Note: the PDK is modified. The flow below ran on IHP SG13G2 with a modified .lib file, in which the cells' delays, pin capacitances and power were randomly rescaled. The results are therefore not those of the original IHP SG13G2. The other PDK files (.lef, .gds, wire RC) are unchanged.

**src/rtl/uart_rx_if.sv**
```systemverilog
// Receive-side UART bundle: serial line in, recovered byte and status pulses out.
// The slave modport is the receiver; the master modport is the line driver / consumer.
interface uart_rx_if;
  logic       rx;
  logic [7:0] rx_data_out;
  logic       rx_done;
  logic       frame_err;
  logic       parity_err;
  logic       rx_busy;

  modport slave (
    input  rx,
    output rx_data_out, rx_done, frame_err, parity_err, rx_busy
  );

  modport master (
    output rx,
    input  rx_data_out, rx_done, frame_err, parity_err, rx_busy
  );
endinterface

```
**src/rtl/uart_rx.sv**
```systemverilog
// UART receiver: 8-N-1 frames timed by a clock-per-bit counter, mid-bit sampling.
// Define UART_RX_PARITY_EN to add an even-parity bit (11-bit frames) and a live parity_err.
module uart_rx #(
  parameter int CLKS_PER_BIT = 87
) (
  input  logic     clk,
  input  logic     rst,
  uart_rx_if.slave bus
);

  localparam int                CNT_W = $clog2(CLKS_PER_BIT);
  localparam logic [CNT_W-1:0] HALF  = CNT_W'((CLKS_PER_BIT - 1) / 2);
  localparam logic [CNT_W-1:0] LAST  = CNT_W'(CLKS_PER_BIT - 1);

  typedef enum logic [2:0] {
    S_IDLE,
    S_START,
    S_DATA,
`ifdef UART_RX_PARITY_EN
    S_PARITY,
`endif
    S_STOP,
    S_WAIT_HIGH
  } state_e;

  state_e            state_q, state_d;
  logic [1:0]        sync_q;
  logic              rxs;
  logic [CNT_W-1:0]  cnt_q, cnt_d;
  logic [2:0]        idx_q, idx_d;
  logic [7:0]        sh_q, sh_d;
  logic [7:0]        data_q, data_d;
  logic              done_q, done_d;
  logic              ferr_q, ferr_d;
`ifdef UART_RX_PARITY_EN
  logic              perr_q, perr_d;
  logic              pbad_q, pbad_d;
`endif

  // Two-flop synchronizer; resets to the idle (high) line level so reset never looks like a start bit.
  always_ff @(posedge clk or negedge rst) begin
    if (!rst) sync_q <= 2'b11;
    else      sync_q <= {sync_q[0], bus.rx};
  end

  assign rxs = sync_q[1];

  // NOTE: sequential state uses non-blocking (<=) so every flop samples pre-edge values, independent of statement order.
  always_ff @(posedge clk or negedge rst) begin
    if (!rst) begin
      state_q <= S_IDLE;
      cnt_q   <= '0;
      idx_q   <= '0;
      sh_q    <= '0;
      data_q  <= '0;
      done_q  <= 1'b0;
      ferr_q  <= 1'b0;
`ifdef UART_RX_PARITY_EN
      perr_q  <= 1'b0;
      pbad_q  <= 1'b0;
`endif
    end else begin
      state_q <= state_d;
      cnt_q   <= cnt_d;
      idx_q   <= idx_d;
      sh_q    <= sh_d;
      data_q  <= data_d;
      done_q  <= done_d;
      ferr_q  <= ferr_d;
`ifdef UART_RX_PARITY_EN
      perr_q  <= perr_d;
      pbad_q  <= pbad_d;
`endif
    end
  end

  always_comb begin
    // NOTE: every output of this block gets a default first; a path that skips an assignment would infer a latch.
    state_d = state_q;
    cnt_d   = cnt_q;
    idx_d   = idx_q;
    sh_d    = sh_q;
    data_d  = data_q;
    done_d  = 1'b0;
    ferr_d  = 1'b0;
`ifdef UART_RX_PARITY_EN
    perr_d  = 1'b0;
    pbad_d  = pbad_q;
`endif

    unique case (state_q)
      S_IDLE: begin
        if (!rxs) begin
          state_d = S_START;
          cnt_d   = '0;
        end
      end

      S_START: begin
        // A low that has vanished by mid start bit is a glitch, not a frame.
        if (cnt_q == HALF) begin
          cnt_d = '0;
          if (!rxs) begin
            state_d = S_DATA;
            idx_d   = '0;
          end else begin
            state_d = S_IDLE;
          end
        end else begin
          cnt_d = cnt_q + 1'b1;
        end
      end

      S_DATA: begin
        if (cnt_q == LAST) begin
          cnt_d       = '0;
          sh_d[idx_q] = rxs;
          if (idx_q == 3'd7) begin
`ifdef UART_RX_PARITY_EN
            state_d = S_PARITY;
`else
            state_d = S_STOP;
`endif
          end else begin
            idx_d = idx_q + 3'd1;
          end
        end else begin
          cnt_d = cnt_q + 1'b1;
        end
      end

`ifdef UART_RX_PARITY_EN
      S_PARITY: begin
        if (cnt_q == LAST) begin
          cnt_d   = '0;
          pbad_d  = rxs ^ (^sh_q);
          state_d = S_STOP;
        end else begin
          cnt_d = cnt_q + 1'b1;
        end
      end
`endif

      S_STOP: begin
        // Deciding at mid stop bit leaves half a bit of slack to catch a back-to-back start edge.
        if (cnt_q == LAST) begin
          cnt_d = '0;
          if (rxs) begin
            state_d = S_IDLE;
`ifdef UART_RX_PARITY_EN
            if (pbad_q) begin
              perr_d = 1'b1;
            end else
`endif
            begin
              data_d = sh_q;
              done_d = 1'b1;
            end
          end else begin
            ferr_d  = 1'b1;
            state_d = S_WAIT_HIGH;
          end
        end else begin
          cnt_d = cnt_q + 1'b1;
        end
      end

      S_WAIT_HIGH: begin
        // A break (line held low) must not look like a stream of new start bits.
        if (rxs) state_d = S_IDLE;
      end

      default: state_d = S_IDLE;
    endcase
  end

  assign bus.rx_data_out = data_q;
  assign bus.rx_done     = done_q;
  assign bus.frame_err   = ferr_q;
`ifdef UART_RX_PARITY_EN
  assign bus.parity_err  = perr_q;
`else
  assign bus.parity_err  = 1'b0;
`endif
  assign bus.rx_busy     = (state_q != S_IDLE);

endmodule

```
**src/flat_wrapper.sv**
```systemverilog
// flat-port wrapper written by rule: the top's interface ports become plain ports
module uart_rx_flat 
#(
  parameter int CLKS_PER_BIT = 87
)
  (clk, rst, bus_rx, bus_rx_data_out, bus_rx_done, bus_frame_err, bus_parity_err, bus_rx_busy);
  uart_rx_if bus_i ();
  input  logic clk;
  input  logic rst;
  input wire logic [$bits(bus_i.rx)-1:0] bus_rx;
  output wire logic [$bits(bus_i.rx_data_out)-1:0] bus_rx_data_out;
  output wire logic [$bits(bus_i.rx_done)-1:0] bus_rx_done;
  output wire logic [$bits(bus_i.frame_err)-1:0] bus_frame_err;
  output wire logic [$bits(bus_i.parity_err)-1:0] bus_parity_err;
  output wire logic [$bits(bus_i.rx_busy)-1:0] bus_rx_busy;
  assign bus_i.rx = bus_rx;
  assign bus_rx_data_out = bus_i.rx_data_out;
  assign bus_rx_done = bus_i.rx_done;
  assign bus_frame_err = bus_i.frame_err;
  assign bus_parity_err = bus_i.parity_err;
  assign bus_rx_busy = bus_i.rx_busy;
  uart_rx #(.CLKS_PER_BIT(CLKS_PER_BIT)) u_core (.clk(clk), .rst(rst), .bus(bus_i));
endmodule
```
**config.mk**
```make
export PLATFORM = ihp-sg13g2
export DESIGN_NAME = uart_rx_flat
export DESIGN_NICKNAME = d
export VERILOG_FILES = /design/src/rtl/uart_rx_if.sv /design/src/rtl/uart_rx.sv /design/src/flat_wrapper.sv
export SDC_FILE = /design/constraint.sdc
export NUM_CORES = 1
export LEC_CHECK = 0
export BUFFER_PORTS_ARGS = -buffer_cell sg13g2_buf_1
export CORE_MARGIN = 20
export CORE_UTILIZATION = 34
export CTS_CLUSTER_SIZE = 7
export DETAILED_ROUTE_END_ITERATION = 10
export GPL_ROUTABILITY_DRIVEN = 0
export LIB_FILES = /design/modified/sg13g2_stdcell_typ_1p20V_25C.lib
export MAX_ROUTING_LAYER = Metal4
export PLACE_DENSITY_LB_ADDON = 0.25
export SLEW_MARGIN = 20
export SYNTH_ARGS = -nofsm -noshare
export SYNTH_HDL_FRONTEND = slang
export SYNTH_SLANG_ARGS = --single-unit
```
**constraint.sdc**
```tcl
create_clock -name clk -period 1.8 [get_ports clk]
set_clock_uncertainty 0.05 [all_clocks]
set_input_delay 0.36 -clock clk [delete_from_list [all_inputs] [get_ports clk]]
set_output_delay 0.36 -clock clk [all_outputs]
set_load 0.1 [all_outputs]
```
**ihp-sg13g2_excerpts/config.mk**
```make
# Excerpt of ihp-sg13g2/config.mk
# The design's config.mk overrides what is set with ?=.
export DONT_USE_CELLS += \
sg13g2_lgcp_1 \
sg13g2_sighold \
sg13g2_slgcp_1 \
sg13g2_dfrbp_2
export MIN_ROUTING_LAYER    ?= Metal2
export MAX_ROUTING_LAYER    ?= Metal5
```
**ihp-sg13g2_excerpts/tech.lef**
```lef
# Excerpt of ihp-sg13g2/lef/sg13g2_tech.lef
LAYER Metal2
  TYPE ROUTING ;
  DIRECTION VERTICAL ;
  PITCH 0.48 ;
  WIDTH 0.20 ;
END Metal2
LAYER Metal3
  TYPE ROUTING ;
  DIRECTION HORIZONTAL ;
  PITCH 0.42 ;
  WIDTH 0.20 ;
END Metal3
LAYER Metal4
  TYPE ROUTING ;
  DIRECTION VERTICAL ;
  PITCH 0.48 ;
  WIDTH 0.20 ;
END Metal4
LAYER Metal5
  TYPE ROUTING ;
  DIRECTION HORIZONTAL ;
  PITCH 0.42 ;
  WIDTH 0.20 ;
END Metal5
# Excerpt of ihp-sg13g2/lef/sg13g2_stdcell.lef
SITE CoreSite
  CLASS CORE ;
  SIZE 0.48 BY 3.78 ;
END CoreSite
```
**ihp-sg13g2_excerpts/setRC.tcl**
```tcl
# Excerpt of ihp-sg13g2/setRC.tcl
# kohm/um and pF/um, for estimates until the routed wires are extracted.
set_layer_rc -layer Metal2 -resistance 2.53519E-03 -capacitance 1.69121E-04
set_layer_rc -layer Metal3 -resistance 1.54329E-03 -capacitance 1.82832E-04
set_layer_rc -layer Metal4 -resistance 6.31424E-04 -capacitance 1.66454E-04
set_layer_rc -layer Metal5 -resistance 6.84051E-04 -capacitance 8.57431E-05
set_wire_rc -signal -resistance 2.07259E-03 -capacitance 1.73072E-04
set_wire_rc -clock -resistance 2.48603E-03 -capacitance 1.44812E-04
```
**ihp-sg13g2_excerpts/modified/cells.lib**
```liberty
/* modified .lib: these are not the original PDK's values */
/* An excerpt, not the whole library; the values are the modified ones that the flow read. Cells:
   for some kinds of gate, the type with the most total area after synthesis of run 1. Some cells of
   the worst setup path after layout of run 1 are included. Delay tables are given for some arcs of
   that path, cut to the rows and columns near its slews and loads. Of an arc's conditions, only
   those that set its delay on the path are kept. Further tables are examples, with their first few
   index points only. Other cells, attributes and tables are omitted. */
/* /design/modified/sg13g2_stdcell_typ_1p20V_25C.lib (modified) */
library (sg13g2_stdcell_typ_1p20V_25C) {
  delay_model : table_lookup;
  capacitive_load_unit (1,pf);
  leakage_power_unit : "1pW";
  time_unit : "1ns";
  voltage_unit : "1V";
  input_threshold_pct_fall : 50;
  input_threshold_pct_rise : 50;
  nom_voltage : 1.2;
  output_threshold_pct_fall : 50;
  output_threshold_pct_rise : 50;
  slew_lower_threshold_pct_fall : 20;
  slew_lower_threshold_pct_rise : 20;
  slew_upper_threshold_pct_fall : 80;
  slew_upper_threshold_pct_rise : 80;
  power_lut_template (POWER_7x7ds1) {
    variable_1 : input_transition_time;
    variable_2 : total_output_net_capacitance;
  }
  lu_table_template (TIMING_DELAY_7x7ds1) {
    variable_1 : input_net_transition;
    variable_2 : total_output_net_capacitance;
  }
  power_lut_template (passive_POWER_7x1ds1) {
    variable_1 : input_transition_time;
  }
  cell (sg13g2_a21oi_1) {
    area : 9.072;
    cell_leakage_power : 267.876;
    pin (Y) {
      direction : "output";
      function : "!((A1*A2)+B1)";
      timing () {
        related_pin : "A1";
        timing_sense : negative_unate;
        timing_type : combinational;
        cell_rise (TIMING_DELAY_7x7ds1) {
          index_1 ("0.0186, 0.0966");
          index_2 ("0.001, 0.0234, 0.039");
          values ( \
            "0.0544158, 0.207295, 0.311734", \
            "0.0842714, 0.244948, 0.349878" \
          );
        }
      }
    }
    pin (A1) {
      direction : "input";
      capacitance : 0.00325503;
    }
    pin (A2) {
      direction : "input";
      capacitance : 0.00329345;
    }
    pin (B1) {
      direction : "input";
      capacitance : 0.00310855;
    }
  }
  cell (sg13g2_and2_1) {
    area : 9.072;
    cell_leakage_power : 158.251;
    pin (X) {
      direction : "output";
      function : "(A*B)";
      timing () {
        related_pin : "A";
        timing_sense : positive_unate;
        timing_type : combinational;
        cell_rise (TIMING_DELAY_7x7ds1) {
          index_1 ("0.0186, 0.0966, 0.174");
          index_2 ("0.001, 0.0234, 0.039");
          values ( \
            "0.0888387, 0.18101, 0.239572", \
            "0.131973, 0.225448, 0.283908", \
            "0.160279, 0.254861, 0.313624" \
          );
        }
      }
    }
    pin (A) {
      direction : "input";
      capacitance : 0.00251713;
    }
    pin (B) {
      direction : "input";
      capacitance : 0.00251076;
    }
  }
  cell (sg13g2_buf_1) {
    area : 7.2576;
    pin (X) {
      direction : "output";
      function : "A";
      timing () {
        related_pin : "A";
        timing_sense : positive_unate;
        timing_type : combinational;
        cell_rise (TIMING_DELAY_7x7ds1) {
          index_1 ("0.0186, 0.0966, 0.174, 0.3294");
          index_2 ("0.039, 0.0648");
          values ( \
            "0.184314, 0.26775", \
            "0.223735, 0.30704", \
            "0.248638, 0.332084", \
            "0.285576, 0.368645" \
          );
        }
      }
    }
    pin (A) {
      direction : "input";
      capacitance : 0.00205968;
    }
  }
  cell (sg13g2_buf_8) {
    area : 23.5872;
    cell_leakage_power : 858.936;
    pin (X) {
      direction : "output";
      function : "A";
    }
    pin (A) {
      direction : "input";
      capacitance : 0.00779486;
    }
  }
  cell (sg13g2_dfrbpq_1) {
    area : 48.9888;
    cell_leakage_power : 1077.19;
    pin (Q) {
      direction : "output";
      function : "IQ";
      timing () {
        related_pin : "CLK";
        timing_sense : non_unate;
        timing_type : rising_edge;
        cell_rise (TIMING_DELAY_7x7ds1) {
          index_1 ("0.0186, 0.0966");
          index_2 ("0.001, 0.0234");
          values ( \
            "0.201642, 0.285807", \
            "0.250109, 0.335016" \
          );
        }
      }
    }
    pin (CLK) {
      direction : "input";
      capacitance : 0.00268659;
      internal_power () {
        rise_power (passive_POWER_7x1ds1) {
          index_1 ("0.0186, 0.0966, 0.174");
          values ( \
            "0.0162388, 0.0156709, 0.0157097" \
          );
        }
      }
    }
    pin (D) {
      direction : "input";
      capacitance : 0.00137703;
    }
    pin (RESET_B) {
      direction : "input";
      capacitance : 0.00493406;
    }
    ff (IQ,IQN) {
      clear : "RESET_B'";
      clocked_on : "CLK";
      next_state : "D";
    }
  }
  cell (sg13g2_inv_1) {
    area : 5.4432;
    cell_leakage_power : 81.2741;
    pin (Y) {
      direction : "output";
      function : "!(A)";
      timing () {
        related_pin : "A";
        timing_sense : negative_unate;
        timing_type : combinational;
        cell_rise (TIMING_DELAY_7x7ds1) {
          index_1 ("0.0186, 0.0966, 0.174");
          index_2 ("0.001, 0.0234, 0.039");
          values ( \
            "0.0191252, 0.0789541, 0.119167", \
            "0.0370451, 0.118462, 0.160278", \
            "0.0459971, 0.149758, 0.19645" \
          );
        }
      }
    }
    pin (A) {
      direction : "input";
      capacitance : 0.00232263;
    }
  }
  cell (sg13g2_mux2_1) {
    area : 18.144;
    cell_leakage_power : 554.263;
    pin (X) {
      direction : "output";
      function : "(!S*A0)+(S*A1)";
      timing () {
        related_pin : "S";
        timing_sense : negative_unate;
        timing_type : combinational;
        when : "(A0 * !A1)";
        cell_fall (TIMING_DELAY_7x7ds1) {
          index_1 ("0.174, 0.3294");
          index_2 ("0.001, 0.0234");
          values ( \
            "0.32662, 0.437969", \
            "0.378192, 0.489699" \
          );
        }
      }
      internal_power () {
        related_pin : "S";
        rise_power (POWER_7x7ds1) {
          index_1 ("0.0186, 0.0966");
          index_2 ("0.001, 0.0234, 0.039");
          values ( \
            "0.0153397, 0.015983, 0.0160294", \
            "0.0151854, 0.015796, 0.0158947" \
          );
        }
      }
    }
    pin (A0) {
      direction : "input";
      capacitance : 0.00230786;
    }
    pin (A1) {
      direction : "input";
      capacitance : 0.00239423;
    }
    pin (S) {
      direction : "input";
      capacitance : 0.00419176;
    }
  }
  cell (sg13g2_nand2_1) {
    area : 7.2576;
    cell_leakage_power : 148.679;
    pin (Y) {
      direction : "output";
      function : "!(A*B)";
    }
    pin (A) {
      direction : "input";
      capacitance : 0.00282821;
    }
    pin (B) {
      direction : "input";
      capacitance : 0.00291856;
    }
  }
  cell (sg13g2_nand3_1) {
    area : 9.072;
    pin (Y) {
      direction : "output";
      function : "!(A*B*C)";
      timing () {
        related_pin : "A";
        timing_sense : negative_unate;
        timing_type : combinational;
        cell_fall (TIMING_DELAY_7x7ds1) {
          index_1 ("0.0966, 0.174");
          index_2 ("0.001, 0.0234");
          values ( \
            "0.0964946, 0.301743", \
            "0.11903, 0.350737" \
          );
        }
      }
    }
    pin (A) {
      direction : "input";
      capacitance : 0.00282217;
    }
    pin (B) {
      direction : "input";
      capacitance : 0.0029493;
    }
    pin (C) {
      direction : "input";
      capacitance : 0.00291959;
    }
  }
  cell (sg13g2_nor3_1) {
    area : 9.072;
    cell_leakage_power : 229.153;
    pin (Y) {
      direction : "output";
      function : "!(A+B+C)";
      timing () {
        related_pin : "C";
        timing_sense : negative_unate;
        timing_type : combinational;
        cell_rise (TIMING_DELAY_7x7ds1) {
          index_1 ("0.0966, 0.174");
          index_2 ("0.001, 0.0234");
          values ( \
            "0.0911179, 0.325265", \
            "0.109893, 0.359838" \
          );
        }
      }
      internal_power () {
        related_pin : "C";
        rise_power (POWER_7x7ds1) {
          index_1 ("0.0186, 0.0966, 0.174");
          index_2 ("0.001, 0.0234");
          values ( \
            "0.0041062, 0.00455788", \
            "0.00391959, 0.00426132", \
            "0.00408238, 0.00418424" \
          );
        }
      }
    }
    pin (A) {
      direction : "input";
      capacitance : 0.0027701;
    }
    pin (B) {
      direction : "input";
      capacitance : 0.00278048;
    }
    pin (C) {
      direction : "input";
      capacitance : 0.00266686;
    }
  }
  cell (sg13g2_o21ai_1) {
    area : 9.072;
    cell_leakage_power : 205.157;
    pin (Y) {
      direction : "output";
      function : "!((A1+A2)*B1)";
      timing () {
        related_pin : "A1";
        timing_sense : negative_unate;
        timing_type : combinational;
        cell_rise (TIMING_DELAY_7x7ds1) {
          index_1 ("0.0186, 0.0966, 0.174");
          index_2 ("0.001, 0.0234");
          values ( \
            "0.116973, 0.391347", \
            "0.16686, 0.448056", \
            "0.199297, 0.496589" \
          );
        }
      }
    }
    pin (A1) {
      direction : "input";
      capacitance : 0.00320297;
    }
    pin (A2) {
      direction : "input";
      capacitance : 0.00317357;
    }
    pin (B1) {
      direction : "input";
      capacitance : 0.00304915;
    }
  }
  cell (sg13g2_or4_1) {
    area : 14.5152;
    cell_leakage_power : 187.405;
    pin (X) {
      direction : "output";
      function : "(A+B+C+D)";
      timing () {
        related_pin : "D";
        timing_sense : positive_unate;
        timing_type : combinational;
        cell_fall (TIMING_DELAY_7x7ds1) {
          index_1 ("0.0186, 0.0966, 0.174, 0.3294");
          index_2 ("0.001, 0.0234, 0.039");
          values ( \
            "0.13931, 0.225165, 0.266642", \
            "0.16491, 0.251115, 0.292216", \
            "0.188643, 0.275243, 0.316646", \
            "0.226479, 0.314636, 0.356323" \
          );
        }
      }
    }
    pin (A) {
      direction : "input";
      capacitance : 0.00271724;
    }
    pin (B) {
      direction : "input";
      capacitance : 0.00262201;
    }
    pin (C) {
      direction : "input";
      capacitance : 0.00258761;
    }
    pin (D) {
      direction : "input";
      capacitance : 0.0025014;
    }
  }
  cell (sg13g2_tielo) {
    area : 7.2576;
    cell_leakage_power : 76.9378;
    pin (L_LO) {
      direction : "output";
      function : "0";
    }
  }
  cell (sg13g2_xor2_1) {
    area : 14.5152;
    cell_leakage_power : 271.681;
    pin (X) {
      direction : "output";
      function : "(A^B)";
      timing () {
        related_pin : "A";
        timing_sense : non_unate;
        timing_type : combinational;
        cell_rise (TIMING_DELAY_7x7ds1) {
          index_1 ("0.0186, 0.0966");
          index_2 ("0.001, 0.0234");
          values ( \
            "0.0552026, 0.179227", \
            "0.0820992, 0.210341" \
          );
        }
      }
    }
    pin (A) {
      direction : "input";
      capacitance : 0.00597508;
    }
    pin (B) {
      direction : "input";
      capacitance : 0.00534103;
    }
  }
}
```
The following results are with the modified .lib, not the original.
; Cells and area after synthesis of run 1, for the excerpt's cell types
[synth_cell_usage]
columns = lib_cell, count, total_area_um2
row1 = dfrbpq_1, 33, 1616.6
row2 = mux2_1, 17, 308.4
row3 = nor3_1, 10, 90.7
row4 = nand2_1, 11, 79.8
row5 = nand3_1, 8, 72.6
row6 = a21oi_1, 7, 63.5
row7 = o21ai_1, 6, 54.4
row8 = buf_8, 2, 47.2
row9 = inv_1, 8, 43.5
row10 = xor2_1, 3, 43.5
row11 = and2_1, 4, 36.3
row12 = or4_1, 2, 29.0
row13 = buf_1, 3, 21.8
row14 = tielo, 1, 7.3
row15 = types not in the excerpt (14), 35, 359.2
row16 = total, 150, 2873.9

; Slew, load and delay along the final worst setup path of run 1
; Extracted parasitics: loads include the wires, and delays are computed at the effective capacitance, not at the whole load.
[layout_launch]
path_type = reg-to-reg
launch_clock_arrival_ns = 0.2632
[layout_arcs]
columns = lib_cell, arc, edge_in_out, input_wire_delay_ns, input_slew_ns, fanout, output_load_pF, cell_delay_ns
row1 = dfrbpq_1, CLK to Q, rise to rise, 0.0000, 0.0475, 4, 0.0201, 0.2916
row2 = nand3_1, A to Y, rise to fall, 0.0003, 0.1150, 2, 0.0077, 0.1652
row3 = or4_1, D to X, fall to fall, 0.0001, 0.1353, 5, 0.0222, 0.2583
row4 = nor3_1, C to Y, fall to rise, 0.0003, 0.1079, 2, 0.0077, 0.1647
row5 = buf_1, A to X, rise to rise, 0.0001, 0.1602, 8, 0.0453, 0.2638
row6 = mux2_1, S to X, rise to fall, 0.0011, 0.2200, 1, 0.0038, 0.3560
[layout_path_end]
arrival_time_ns = 1.7646
t_required_ns = 1.8497
slack_ns = 0.0851

The following results are with the modified .lib, not the original.
==> results of run 1 <==
==> per-layer routing <==
metal   global-route usage [%]  up-vias
Metal1                       -      622
Metal5                       -        -
Metal3                    6.27       26
Metal4                       0        0
Metal2                    10.4      549
==> worst max-delay path, stage by stage (launching register included) <==
cell and delay (ps):
dfrbpq_1 290, nand3_1 170, or4_1 260, nor3_1 160
buf_1 260, mux2_1 360
==> final cells by class <==
| class | instances | area share [%] |
|---|---|---|
| Inverter | 8 | 1.35 |
| Sequential cell | 33 | 50.2 |
| Tie cell | 1 | 0.225 |
| Multi-Input combinational cell | 102 | 35.1 |
| Timing Repair Buffer | 30 | 7.10 |
| Clock buffer | 16 | 6.03 |
==> state kept, by name, indices dropped and copies added (netlist names) <==
signal,cells
u_core.bus.rx_done,1
u_core.sync_q,2
u_core.sh_q,8
u_core.cnt_q,7
u_core.state_q,3
u_core.idx_q,3
u_core.bus.rx_data_out,8
u_core.bus.frame_err,1
==> placed cells by master, fill, tap and decap left out <==
cell       n
nor2b_1    1
nand4_1    3
inv_1      8
nor4_1     1
a221oi_1   1
nor2_2     1
nand3_1    8
a21o_1     4
nor2_1    11
xor2_1     3
or4_1      2
buf_1     24
o21ai_1    6
tielo      1
buf_2     13
xnor2_1    2
buf_4      9
and3_1     1
a21oi_1    7
nand3b_1   4
and2_1     4
mux2_1    17
nand2_1   11
nand2b_1   2
or2_1      1
nor3_1    10
a22oi_1    2
dfrbpq_1  33
==> power by group through the flow <==
stage	Combinational, uW	Clock [uW]	Sequential (uW)
3_3_place_gp	457	0	1690
4_1_cts	468	675	1680
6_report	472	664	1680
3_5_place_dp	463	0	1700
2_1_floorplan	397	0	1690
5_1_grt	525	704	1680
==> kinds of logic after synthesis <==
group / count (synthesis) / synth area share, %
multiplexers: 17 / 10.7
AO/OA/AOI/OAI: 20 / 7.13
AND/OR/NAND/NOR: 60 / 18.9
buffers and inverters: 14 / 4.23
flip-flops: 33 / 56.3
other: 1 / 0.253
XOR/XNOR: 5 / 2.53
==> repair_timing <==
item / CTS / global route
setup endpoints to repair: 0 / 5
setup buffers: 0 / 1
resized for setup: 0 / 1
endpoints found under the hold margin: 0 / 0
==> through the flow <==
stage                     hold slack, ps  util (%)  power, uW
final                                182      40.4       2810
after global routing                 174      40.4       2910
after CTS                            180      40.2       2820
after detailed placement             189      37.8       2160
after global placement               190      37.8       2150
after floorplan                      188         -       2080
==> how the worst max path moves through the flow <==
| stage | from | end | cells past startpoint |
|---|---|---|---|
| after global placement | u_core.cnt_q[6] | u_core.bus.rx_data_out[7] | 5 |
| final | u_core.cnt_q[6] | u_core.bus.rx_data_out[6] | 5 |
| after detailed placement | u_core.cnt_q[6] | u_core.sh_q[0] | 6 |
| after global routing | u_core.cnt_q[6] | u_core.bus.rx_data_out[6] | 5 |
| after floorplan | u_core.cnt_q[4] | u_core.sh_q[3] | 5 |
| after CTS | u_core.cnt_q[6] | u_core.sh_q[0] | 6 |
==> flow_summary.yaml, run 1 <==
outcome:
  status: "finished, final reports clean"
floorplan:
  pin_count: 15
  initial_utilization_pct: 36.1
  fp.dieW_um: 132
  die_height_um: 132
  dieArea_um2: 17400
  tap_cells: 0
  core_area_um2: 7970
  rows: 23
power_and_ir_drop:
  p_clk_share_pct: 23.6
  power.switching_uw: 494
  combPwrFrac_pct: 16.8
  vdd_drop_max_uv: 4980
  switching_share_pct: 17.6
  p_int_uw: 2320
  total_leakage_power_uw: 0.430
  power.share.sequential_pct: 59.6
  power.density_nw_per_um2: 874
setup_path:
  crit_arrival_ps: 1760
  r2r_setup_slack_ps: 90
  r2r_end: "u_core.bus.rx_data_out[6]"
  crit_type: "register to register"
  timing.rr.start: "u_core.cnt_q[6]"
  required_ps: 1850
  cp_max_fo: 8
  startpoint_type: "register"
  end_kind: "register"
  r2r_cells: 5
finish:
  seq_area_um2: 1620
  nets: 188
  multi_input_area_um2: 1130
  drive_above_1_share_pct: 12.1
  antennaDiodeCount: 0
  instances_no_fill: 190
  fin_area_um2: 3220
  area_delta_synth_final_pct: 12.0
  fillCellCount: 503
yosys:
  netlist_instances: 150
  syn_nets: 153
  synth_area_um2: 2870
  ys_seq_area_share_pct: 56.3
  yosysTopAreaCellShare_pct: 56.3
  synth_area_leaders: "dfrbpq_1, mux2_1, nor3_1, nand2_1, nor2_1"
  yosysMostFrequentCell: "dfrbpq_1"
  synth.distinct_cells: 28
  yosys_warnings: 1
  synth_top_area_cell: "dfrbpq_1"
  synth.avg_cell_area_um2: 19.2
  ys_ff_latch: 33
  synth-main-ff-cell: "dfrbpq_1"
  yosys-top-cells-count: "dfrbpq_1, mux2_1, nand2_1, nor2_1, nor3_1"
routing:
  drc_errors: 0
  first_pass_iters: 4
  vias: 1197
  highest_layer: "Metal4"
  wire_per_inst_um: 24.0
  ant_nets: 0
  drt_iter0_markers: 78
  wl_metal4_um: 99
  drt-vias-per-instance: 6.30
  routed-wl-metal3_um: 2020
  drt-metal2-wl_um: 2450
  finalWirelength_um: 4570
grt:
  grtUsageTotal_pct: 5.63
  grt_max_degree: 9
  antenna_found_initial: 0
  overflow: 0
  first_global_vias: 1299
  grt_pass1_wl_um: 7770
cts:
  root_buffer: "buf_4"
  hold_buffers: 0
  clock_path_buffers: 2
  tritoncts: "built"
  clock_sinks: 33
  clk_latency_ps: 270
  clk_pin_slew_ps: 50
  cts_made_buffers: 9
  cts_htree_levels: 3
placement:
  dpl_worst_slack_ps: 98.2
  hpwl_um: 3330
  place_area_um2: 3010
  port_buffers: 13
  dp.cells: 173
min_path:
  hp-class: "primary input to register"
  holdPathStages: 2
  hold_start: "bus_rx"
  min_to: "u_core.sync_q[0]"
sta:
  drv_fanout: 0
  fmax_mhz: 583
  finalMaxSlewViolations: 0
  min_period_ps: 1710
  finalHoldViolCount: 0
  worst_slack_ps: 85.1
  tightest_slew_ps: 498
  slew_headroom_pct: 80.2
  min_period_over_period_pct: 95.3
  rsz0062_at_grt: "false"
  setup_violations: 0
  setup_tns_ps: 0
flow_run:
  maxCapViolCount: 0
(Power assumes the default switching activity.)
==> run 2: changes to the inputs <==
--- a/config.mk
+++ b/config.mk
@@ -6,6 +6,7 @@
 export NUM_CORES = 1
 export LEC_CHECK = 0
 export BUFFER_PORTS_ARGS = -buffer_cell sg13g2_buf_1
+export CORE_ASPECT_RATIO = 1.4
 export CORE_MARGIN = 20
 export CORE_UTILIZATION = 34
 export CTS_CLUSTER_SIZE = 7
The following results are with the modified .lib, not the original.
==> run 2 against run 1 <==
Via count fell by 2.6%. Global-route usage fell by 0.27 points. Critical endpoint is now u_core.sh_q[3]. Final cell count did not move. Sequential cell count did not move. Utilization fell by 0.79 points. Largest cell class unchanged. Clock-buffer cell count did not move. Clock power fell by 2%. Critical path type unchanged. Highest routed layer unchanged. Critical path depth did not move.
==> flow_summary.yaml, run 2 (synthesized netlist as in run 1, its figures left out) <==
routing:
  drt-vias-per-instance: 6.14
  finalWirelength_um: 4460
  ant_nets: 0
  drt_iter0_markers: 45
  first_pass_iters: 4
  vias: 1166
  drc_errors: 0
  wire_per_inst_um: 23.5
finish:
  multi_input_area_um2: 1140
  antennaDiodeCount: 0
  drive_above_1_share_pct: 12.1
  final_common_cell: "dfrbpq_1"
  seq_area_um2: 1620
  fillCellCount: 514
  nets: 188
  area_delta_synth_final_pct: 12.7
  instances_no_fill: 190
  mostFrequentLayoutCells: "dfrbpq_1, buf_1, mux2_1"
  fin_area_um2: 3240
floorplan:
  core_area_um2: 8180
  pin_count: 15
  die_height_um: 149
  rows: 28
  initial_utilization_pct: 35.1
  tap_cells: 0
  dieArea_um2: 17500
  fp.dieW_um: 118
grt:
  grt_pass1_wl_um: 7290
  antenna_found_initial: 0
  grtUsageTotal_pct: 5.36
  overflow: 0
  first_global_vias: 1240
  grt_max_degree: 9
power_and_ir_drop:
  power.density_nw_per_um2: 864
  vdd_drop_max_uv: 4900
  total_leakage_power_uw: 0.449
sta:
  finalHoldViolCount: 0
  setup_violations: 0
  setup_tns_ps: 0
  fmax_mhz: 583
  min_period_over_period_pct: 95.3
  worst_slack_ps: 85.4
  finalMaxSlewViolations: 0
  rsz0062_at_grt: "false"
  drv_fanout: 0
  min_period_ps: 1710
  slew_headroom_pct: 80.5
  tightest_slew_ps: 489
placement:
  hpwl_um: 3350
  port_buffers: 13
  dpl_worst_slack_ps: 97.8
  place_area_um2: 3020
  dp.cells: 172
setup_path:
  crit_arrival_ps: 1770
  required_ps: 1850
  startpoint_type: "register"
  r2r_end: "u_core.sh_q[3]"
  timing.rr.start: "u_core.cnt_q[3]"
  r2r_cells: 5
  end_kind: "register"
  startpoint: "u_core.cnt_q[3]"
  cp_max_fo: 6
  crit_type: "register to register"
  crit_path_end: "u_core.sh_q[3]"
  r2r_setup_slack_ps: 90
cts:
  tritoncts: "built"
  clk_latency_ps: 260
  hold_buffers: 0
  cts_made_buffers: 9
  root_buffer: "buf_4"
  clk_pin_slew_ps: 50
  cts_htree_levels: 3
  clock_sinks: 33
  clock_path_buffers: 2
flow_run:
  maxCapViolCount: 0
min_path:
  hp-class: "primary input to register"
  holdPathStages: 2
outcome:
  status: "finished, final reports clean"
==> run 2: cell count changes in the layout (fill, tap and decap cells not counted) <==
cell,before,now
buf_8,0,1
buf_2,13,11
nor3_1,10,9
nor3_2,0,1
buf_1,24,25
==> run 2: worst max-delay path, cell delays in order (launching register included) <==
cell and delay, ps:
dfrbpq_1 300, nand2b_1 170, or4_1 280, a22oi_1 180, nand4_1 270, mux2_1 310
==> run 2: cell type report <==
cell class / count / area share (%)
clock buffers: 16 / 5.99
tie cells: 1 / 0.224
inverters: 8 / 1.34
repair buffers: 30 / 7.45
multi-input cells: 102 / 35.1
flip-flops and latches: 33 / 49.9
==> run 2: timing repair <==
action / 4_1_cts / 5_1_grt
setup endpoints to repair: 0 / 6
setup buffers: 0 / 2
resized for setup: 0 / 1
==> run 2: worst min path at each step <==
stage          slack (ps)             start               end
6_report              160            bus_rx  u_core.sync_q[0]
3_3_place_gp          190  u_core.sync_q[0]  u_core.sync_q[1]
3_5_place_dp          190  u_core.sync_q[0]  u_core.sync_q[1]
4_1_cts               150            bus_rx  u_core.sync_q[0]
5_1_grt               140            bus_rx  u_core.sync_q[0]
2_1_floorplan         190  u_core.sync_q[0]  u_core.sync_q[1]
==> run 2: report_power, final <==
group	internal (uW)	switching [uW]
logic	202	253
registers	1620	64.9
clock network	486	167
total	2310	485
==> run 2: metal layers <==
| metal | track usage, % | wire length, um | vias to the layer above |
|---|---|---|---|
| Metal1 | - | - | 630 |
| Metal2 | 10.0 | 2540 | 516 |
| Metal3 | 5.81 | 1840 | 20 |
| Metal4 | 0.0829 | 88 | 0 |
| Metal5 | - | 0 | - |
==> run 2: through the flow <==
| step | power (uW) | utilization [%] | hold slack, ps |
|---|---|---|---|
| 6_report | 2800 | 39.6 | 164 |
| 3_3_place_gp | 2150 | 36.9 | 190 |
| 2_1_floorplan | 2080 | - | 188 |
| 4_1_cts | 2800 | 39.3 | 154 |
| 5_1_grt | 2900 | 39.6 | 141 |
| 3_5_place_dp | 2150 | 36.9 | 189 |
==> run 3: changes to the inputs <==
--- a/config.mk
+++ b/config.mk
@@ -8,7 +8,7 @@
 export BUFFER_PORTS_ARGS = -buffer_cell sg13g2_buf_1
 export CORE_ASPECT_RATIO = 1.4
 export CORE_MARGIN = 20
-export CORE_UTILIZATION = 34
+export CORE_UTILIZATION = 40
 export CTS_CLUSTER_SIZE = 7
 export DETAILED_ROUTE_END_ITERATION = 10
 export GPL_ROUTABILITY_DRIVEN = 0
The following results are with the modified .lib, not the original.
==> run 3 against run 2 <==
Die area is 11% lower. Wire length is 0.85% higher. Non-clock buffer count is 2 higher. Clock-buffer cell count stayed put. Sequential power hardly changed. Combinational power is 3% higher. Setup slack worse by 22 ps. Hold slack better by 0.67 ps. Register-to-register slack worse by 20 ps. Maximum frequency is 1.3% lower. Utilization is 9.1 points higher.
==> flow_summary.yaml, run 3 (synthesized netlist as in run 1, its figures left out) <==
outcome:
  status: "finished, final reports clean"
grt:
  grt_max_degree: 9
  grtUsageTotal_pct: 6.22
  grt_pass1_wl_um: 7420
  antenna_found_initial: 0
  overflow: 0
  first_global_vias: 1224
sta:
  min_period_ps: 1740
  rsz0062_at_grt: "true"
  setup_violations: 0
  tightest_slew_ps: 490
  drv_fanout: 0
  worst_slack_ps: 63.1
  finalHoldViolCount: 0
  hold_slack_ps: 164
  slew_headroom_pct: 80.5
  finalMaxSlewViolations: 0
  min_period_over_period_pct: 96.5
  fmax_mhz: 576
min_path:
  hp-class: "primary input to register"
cts:
  clk_pin_slew_ps: 50
  cts_htree_levels: 3
  cts_made_buffers: 9
  clk_latency_ps: 260
  clock_path_buffers: 2
  root_buffer: "buf_4"
  tritoncts: "built"
  clock_sinks: 33
finish:
  antennaDiodeCount: 0
  nets: 190
  mostFrequentLayoutCells: "dfrbpq_1, buf_1, mux2_1, nand2_1, nor2_1"
  fillCellCount: 395
  area_delta_synth_final_pct: 13.6
  drive_above_1_share_pct: 12.5
  final_core_util_pct: 48.6
  final_common_cell: "dfrbpq_1"
floorplan:
  core_area_um2: 6710
  rows: 25
  fp.dieW_um: 112
  initial_utilization_pct: 42.8
  die_height_um: 140
  pin_count: 15
  dieArea_um2: 15700
  tap_cells: 0
setup_path:
  crit_path_top_delay_cell: "mux2_1"
  cp_top_family: "simple AND/OR/NAND/NOR gates"
  path_buf_inv: 1
  cp_max_fo: 6
  required_ps: 1850
  startpoint_type: "register"
  end_kind: "register"
  path_cells: "nand2b_1 -> nor4_1 -> nand3_1 -> buf_2 -> nor3_1 -> mux2_1"
  crit_type: "register to register"
  crit_arrival_ps: 1780
  cpPeakStageDelay_ps: 320
power_and_ir_drop:
  vdd_drop_max_uv: 5840
  combPwrFrac_pct: 16.7
  p_clk_share_pct: 23.5
  switching_share_pct: 17.5
  total_leakage_power_uw: 0.325
  power.share.sequential_pct: 59.8
  p_int_uw: 2320
  power.density_nw_per_um2: 861
  power.switching_uw: 493
routing:
  first_pass_iters: 4
  drc_errors: 0
  vias: 1183
  finalWirelength_um: 4500
  ant_nets: 0
  routed-wl-metal3_um: 1760
  highest_layer: "Metal4"
  drt-vias-per-instance: 6.16
  drt-metal2-wl_um: 2630
  drt_iter0_markers: 40
  wire_per_inst_um: 23.4
  wl_metal4_um: 110
flow_run:
  maxCapViolCount: 0
placement:
  hpwl_um: 3380
  dpl_worst_slack_ps: 83.7
  port_buffers: 13
## run 3: cell count changes in the layout (fill, tap and decap cells not counted), sizes merged
cell / before / now
buf: 46 / 48
## run 3: final cells by class
type	count	area, um2	area share [%]
multi-input cells	102	1140	35.0
clock buffers	16	194	5.94
repair buffers	32	261	8.00
flip-flops and latches	33	1620	49.5
tie cells	1	7.26	0.222
inverters	8	43.5	1.33
## run 3: timing repair
item | CTS | global route
gates resized for setup | 0 | 2
setup buffers | 0 | 1
endpoints found under the setup margin | 0 | 11
hold buffers | 0 | 0
## run 3: worst paths after layout
kind / slack [ps] / cells past startpoint / endpoint / start
min: 160 / 2 / u_core.sync_q[0] / bus_rx
max in group asynchronous: 880 / 3 / u_core.bus.rx_data_out[6] / rst
min reg2reg: 200 / 0 / u_core.sync_q[1] / u_core.sync_q[0]
max reg2reg: 60 / 6 / u_core.sh_q[7] / u_core.cnt_q[3]
max: 60 / 6 / u_core.sh_q[7] / u_core.cnt_q[3]
min in group asynchronous: 410 / 1 / u_core.sh_q[2] / rst
## run 3: per-stage QoR
stage               instance area (um2)  power, uW  cells  setup TNS (ps)
detailed placement                 3050       2160    175               0
global placement                   3050       2150    175               0
CTS                                3240       2820    191               0
global route                       3270       2910    192           -80.1
finish                             3270       2810    192               0
floorplan                          2870       2080    150               0
## run 3: power groups by stage
stage                     combinational [uW]  sequential, uW  clock (uW)
after floorplan                          397            1690           0
after global routing                     511            1690         709
final                                    469            1680         659
after CTS                                466            1680         672
after detailed placement                 464            1700           0
after global placement                   454            1700           0
## run 3: per-layer routing
metal / vias to the layer above / global-route usage [%]
Metal1: 639 / -
Metal2: 518 / 12.4
Metal3: 26 / 6.23
Metal4: 0 / 0.0615
Metal5: - / -
